$ cat config.mk
export PLATFORM = asap7
export DESIGN_NAME = ctrl_layer_fsm
export DESIGN_NICKNAME = d
export VERILOG_FILES = /design/src/rtl/ctrl_layer_fsm.sv
export SDC_FILE = /design/constraint.sdc
export NUM_CORES = 1
export LEC_CHECK = 0
export BUFFER_PORTS_ARGS = -buffer_cell BUFx2_ASAP7_75t_R
export CORE_ASPECT_RATIO = 0.8
export CORE_UTILIZATION = 58
export CORNER = TC
export CTS_BUF_LIST = BUFx4_ASAP7_75t_R BUFx8_ASAP7_75t_R
export DETAILED_ROUTE_END_ITERATION = 10
export GPL_ROUTABILITY_DRIVEN = 1
export PLACE_DENSITY = 0.83
export SYNTH_ARGS = -nofsm -noshare
export SYNTH_HDL_FRONTEND = slang
export SYNTH_SLANG_ARGS = --single-unit
$ cat constraint.sdc
# times in ps, capacitances in fF
create_clock -name clk -period 419 [get_ports clk]
set_input_delay 20.95 -clock clk [delete_from_list [all_inputs] [get_ports clk]]
set_output_delay 20.95 -clock clk [all_outputs]
set_load 2 [all_outputs]
$ cat src/rtl/ctrl_layer_fsm.sv
// ============================================================================
// ctrl_layer_fsm : layer-sequencing FSM, one accumulate window + write per volume
// Revision 1.0
// ============================================================================
`default_nettype none

module ctrl_layer_fsm #(
  parameter  int MNV = 224*224,
  parameter  int MVL = 1024,
  localparam int VW  = $clog2(MNV),
  localparam int LW  = $clog2(MVL+1)
) (
  input  logic          clk,
  input  logic          rst_n,
  input  logic          start,
  input  logic          abort,
  input  logic [VW-1:0] num_vol,
  input  logic [LW-1:0] vol_len,
  input  logic          op_done,
  input  logic          out_ready,
  output logic          cnt_clear_vol,
  output logic          cnt_load,
  output logic          cnt_in_vol,
  output logic [VW-1:0] max_val,
  output logic          acc_clr,
  output logic          acc_en,
  output logic          out_valid,
  output logic          busy,
  output logic          layer_done,
  output logic [VW-1:0] vol_idx
);

  localparam logic [2:0] S_IDLE    = 3'd0;
  localparam logic [2:0] S_CLEAR   = 3'd1;
  localparam logic [2:0] S_LOAD    = 3'd2;
  localparam logic [2:0] S_COMPUTE = 3'd3;
  localparam logic [2:0] S_WRITE   = 3'd4;
  localparam logic [2:0] S_FINISH  = 3'd5;

  logic [2:0]    state_q, state_d;
  logic [LW-1:0] len_q, len_d;
  logic [LW-1:0] cyc_q, cyc_d;
  logic [VW-1:0] max_val_q, max_val_d;
  logic [VW-1:0] vol_idx_q, vol_idx_d;
  logic          last_q, last_d;

  always_comb begin
    state_d   = state_q;
    len_d     = len_q;
    cyc_d     = cyc_q;
    max_val_d = max_val_q;
    vol_idx_d = vol_idx_q;
    last_d    = last_q;
    case (state_q)
      S_IDLE: begin
        if (start) begin
          state_d   = S_CLEAR;
          max_val_d = (num_vol == '0) ? VW'(1) : num_vol;
          len_d     = (vol_len == '0) ? LW'(1) : vol_len;
          vol_idx_d = '0;
          last_d    = 1'b0;
        end
      end
      S_CLEAR: state_d = S_LOAD;
      S_LOAD: begin
        state_d = S_COMPUTE;
        cyc_d   = '0;
      end
      S_COMPUTE: begin
        cyc_d = cyc_q + LW'(1);
        if (cyc_q == len_q - LW'(1)) state_d = S_WRITE;
      end
      S_WRITE: begin
        // The counter wraps on cnt_in_vol, so op_done is only trustworthy here.
        if (out_ready) begin
          last_d  = op_done;
          state_d = S_FINISH;
        end
      end
      S_FINISH: begin
        vol_idx_d = vol_idx_q + VW'(1);
        cyc_d     = '0;
        state_d   = last_q ? S_IDLE : S_COMPUTE;
      end
      default: state_d = S_IDLE;
    endcase
    if (abort && state_q != S_IDLE) begin
      state_d = S_IDLE;
      cyc_d   = '0;
    end
  end

  always_ff @(posedge clk or negedge rst_n) begin
    if (!rst_n) begin
      state_q   <= S_IDLE;
      len_q     <= LW'(1);
      cyc_q     <= '0;
      max_val_q <= '0;
      vol_idx_q <= '0;
      last_q    <= 1'b0;
    end else begin
      state_q   <= state_d;
      len_q     <= len_d;
      cyc_q     <= cyc_d;
      max_val_q <= max_val_d;
      vol_idx_q <= vol_idx_d;
      last_q    <= last_d;
    end
  end

  // Abort clears the volume counter on the same edge the FSM returns to IDLE,
  // which is the one place an input reaches an output without a register.
  assign cnt_clear_vol = (state_q == S_CLEAR) || (abort && state_q != S_IDLE);
  assign cnt_load      = (state_q == S_LOAD);
  assign cnt_in_vol    = (state_q == S_FINISH);
  assign acc_en        = (state_q == S_COMPUTE);
  assign acc_clr       = (state_q == S_COMPUTE) && (cyc_q == '0);
  assign out_valid     = (state_q == S_WRITE);
  assign busy          = (state_q != S_IDLE);
  assign layer_done    = (state_q == S_FINISH) && last_q;
  assign max_val       = max_val_q;
  assign vol_idx       = vol_idx_q;

endmodule

`default_nettype wire
==> impl_metrics.tcl <==
set metrics [dict create \
    ys_types 27 \
    wl_per_cell_um 1.79 \
    rsz0062_at_grt "no" \
    rows 29 \
    via_count 3925 \
    dp_slack_ps 56.4 \
    initial_core_util 0.610 \
    stdcell_area_um2 61.4 \
    hp-class "input port to register" \
    power_density_nw_per_um2 11100 \
    ctsHtreeMaxLevel 3 \
    busiest_layer "M2" \
    grt_util_m3 0.214 \
    fin_worst_skew_ps 3.63 \
    yosysSeqAreaShare 0.453 \
    worstSetupPathType "register to register" \
    synth_area_um2 48.5 \
    fillers 392 \
    numCtsBuffers 9 \
    grt_max_degree 41 \
    m2_usage 0.243 \
    final_hold_viol_count 0 \
    drv_slew 0 \
    cts.sinks 58 \
    grtUsageTotal 0.109 \
    detail-route-antenna-nets 0 \
    drc 0 \
    dp_cells 527 \
    multi_input_area_um2 22.7 \
    cts_tree "done" \
    setup_violations 0 \
    max-vdd-ir-drop_mv 3.98 \
    wl_m2_um 369 \
    period_share 0.885 \
    die_height_um 10.2 \
    relSlewSlack 0.616 \
    die_w_um 12.2 \
    antenna_cells 0 \
    gp_congestion 0.556 \
    cts_resized 0 \
    cp-end-kind "register" \
    grt_remaining_overflow 0 \
    wirelength_um 1050 \
    grt_pass1_wl_um 1730 \
    outcome "complete, no violations" \
    syn-instance-count 355 \
    crit_fanout 6 \
    route.m3.wl_um 497 \
    leakagePower_nw 43.5 \
    fin_setup_tns_ps 0 \
    netlist_top_cells_area "DFFASRHQNx1 45%, AO21x1 9.2%, AND3x1 6.5%, XNOR2x2 4.6%, INVx1 4.5%" \
    io_pins 73 \
    period_minus_slack_ps 371 \
    drt_iter0_markers 114 \
    wl_m4_um 145 \
    via_per_inst 6.72 \
    worstMarginPinSlew_ps 123 \
    portBuffers 72 \
    drive_above_1_share 0.350 \
    clkTransAtPathRegs_ps 20 \
    whs_ps 3.93 \
    netlist.top_cell.by_area "DFFASRHQNx1" \
    clock.fmax_ghz 2.70 \
    seqCellArea_um2 22.0 \
    stdcell_count 584 \
    ys_warn_count 1 \
    dp_hpwl_um 743 \
    critPathRequiredTime_ps 462 \
    nets 554 \
    maxCapViolCount 0 \
    area_delta_synth_final_pct 26.6 \
    layout_setup_ws_ps 48.3 \
    die_area_um2 124 \
    startpoint_type "register" \
    grt_pass1_vias 3736 \
    core_um2 79.5 \
    grtUsagem4 0.0446 \
    final_util 0.772 \
    power_uw 681 \
    synth_top_area_frac 0.453 \
    drt_pass1_iterations 4 \
    clock_latency_ps 61 \
    clockRootBuffer "BUFx4" \
    clockBufferDepth 2 \
    syn_area_per_cell_um2 0.137 \
    ys_seq_elements 58 \
    arrival_ps 414 \
    dpl_cell_area_um2 56.9 \
]
==> layout make-up <==
| type | instances | area share |
|---|---|---|
| Tie cell | 58 | 0.0413 |
| Tap cell | 58 | 0.0276 |
| Timing Repair Buffer | 119 | 0.143 |
| Clock inverter | 6 | 0.00618 |
| Sequential cell | 58 | 0.358 |
| Clock buffer | 10 | 0.0178 |
| Inverter | 50 | 0.0356 |
| Multi-Input combinational cell | 225 | 0.371 |
==> worst max-delay path: stages, from the launching register on <==
cell         delay [ps]
DFFASRHQNx1          80
OR5x1                66
OR5x1                70
OR4x1                52
OR2x2                34
XNOR2x2              30
AND2x2               19
==> cell families (layout without fill, tap and decap cells) <==
group                    count (synthesis)  count (layout)  synth area share
AO/OA/AOI/OAI                           96              96             0.200
flip-flops                              58              58             0.453
other                                    1              58          0.000902
XOR/XNOR                                16              16            0.0529
adder cells (fa/ha/maj)                  1               1           0.00271
AND/OR/NAND/NOR                        112             112             0.213
buffers and inverters                   71             185            0.0767
==> report_power, final <==
part | internal (mW) | leakage [nW] | switching, mW | total, mW
clock network | 0.0506 | 1.67 | 0.0606 | 0.111
logic | 0.169 | 32.7 | 0.157 | 0.326
registers | 0.196 | 9.09 | 0.0481 | 0.244
==> timing repair <==
item | in CTS | in global routing
hold buffers | 41 | 0
setup endpoints to repair | 0 | 0
setup buffers | 0 | 0
hold endpoints to repair | 47 | 0
==> per-layer routing <==
metal,up-vias,share of wire
M7,-,0
M6,0,0
M5,0,0.034
M1,1489,-
M3,284,0.47
M4,42,0.14
M2,2110,0.35
==> cell usage in the layout, fill, tap and decap left out, types with 7 or more instances in the layout <==
cell type	Yosys	final
AND2x2	9	9
AND3x1	36	36
AO21x1	51	51
BUFx2	21	113
BUFx4	0	9
DFFASRHQNx1	58	58
INVx1	50	50
NAND2x1	8	8
NOR2x1	15	15
OA211x2	7	7
OA21x2	11	11
OAI21x1	15	15
OR3x1	14	14
OR4x1	12	12
TIEHIx1	1	58
XNOR2x2	14	14
==> state kept, by name (all words and copies together), names as in the netlist <==
| name | cells |
|---|---|
| cyc_q | 11 |
| last_q | 1 |
| vol_idx | 16 |
| len_q | 11 |
| state_q | 3 |
| max_val | 16 |
==> path summary, 6_finish.rpt <==
check | cells after the start | slack (ps) | end | startpoint
worst max-delay path | 6 | 48 | vol_idx[14]$_DFFE_PN0P_ | vol_idx[2]$_DFFE_PN0P_
worst min-delay path | 3 | 4 | last_q$_DFFE_PN0P_ | out_ready
worst max register to register | 6 | 48 | vol_idx[14]$_DFFE_PN0P_ | vol_idx[2]$_DFFE_PN0P_
worst min register to register | 1 | 59 | max_val[0]$_DFFE_PN0P_ | max_val[0]$_DFFE_PN0P_
max in group asynchronous | 4 | 357 | len_q[0]$_DFFE_PN1P_ | rst_n
min in group asynchronous | 4 | 15 | len_q[10]$_DFFE_PN0P_ | rst_n
==> Yosys cell counts <==
cell type    instances
AND2x2               9
AND3x1              36
AND4x1               4
AND5x1               2
AO21x1              51
AO22x1               1
AO32x1               2
AOI211x1             2
AOI21x1              6
BUFx2               21
DFFASRHQNx1         58
INVx1               50
MAJx2                1
NAND2x1              8
NOR2x1              15
NOR3x1               1
OA211x2              7
OA21x2              11
OAI21x1             15
OAI22x1              1
OR2x2                5
OR3x1               14
OR4x1               12
OR5x1                6
TIEHIx1              1
XNOR2x2             14
XOR2x2               2
No activity file was read; power rests on OpenSTA's default activity.
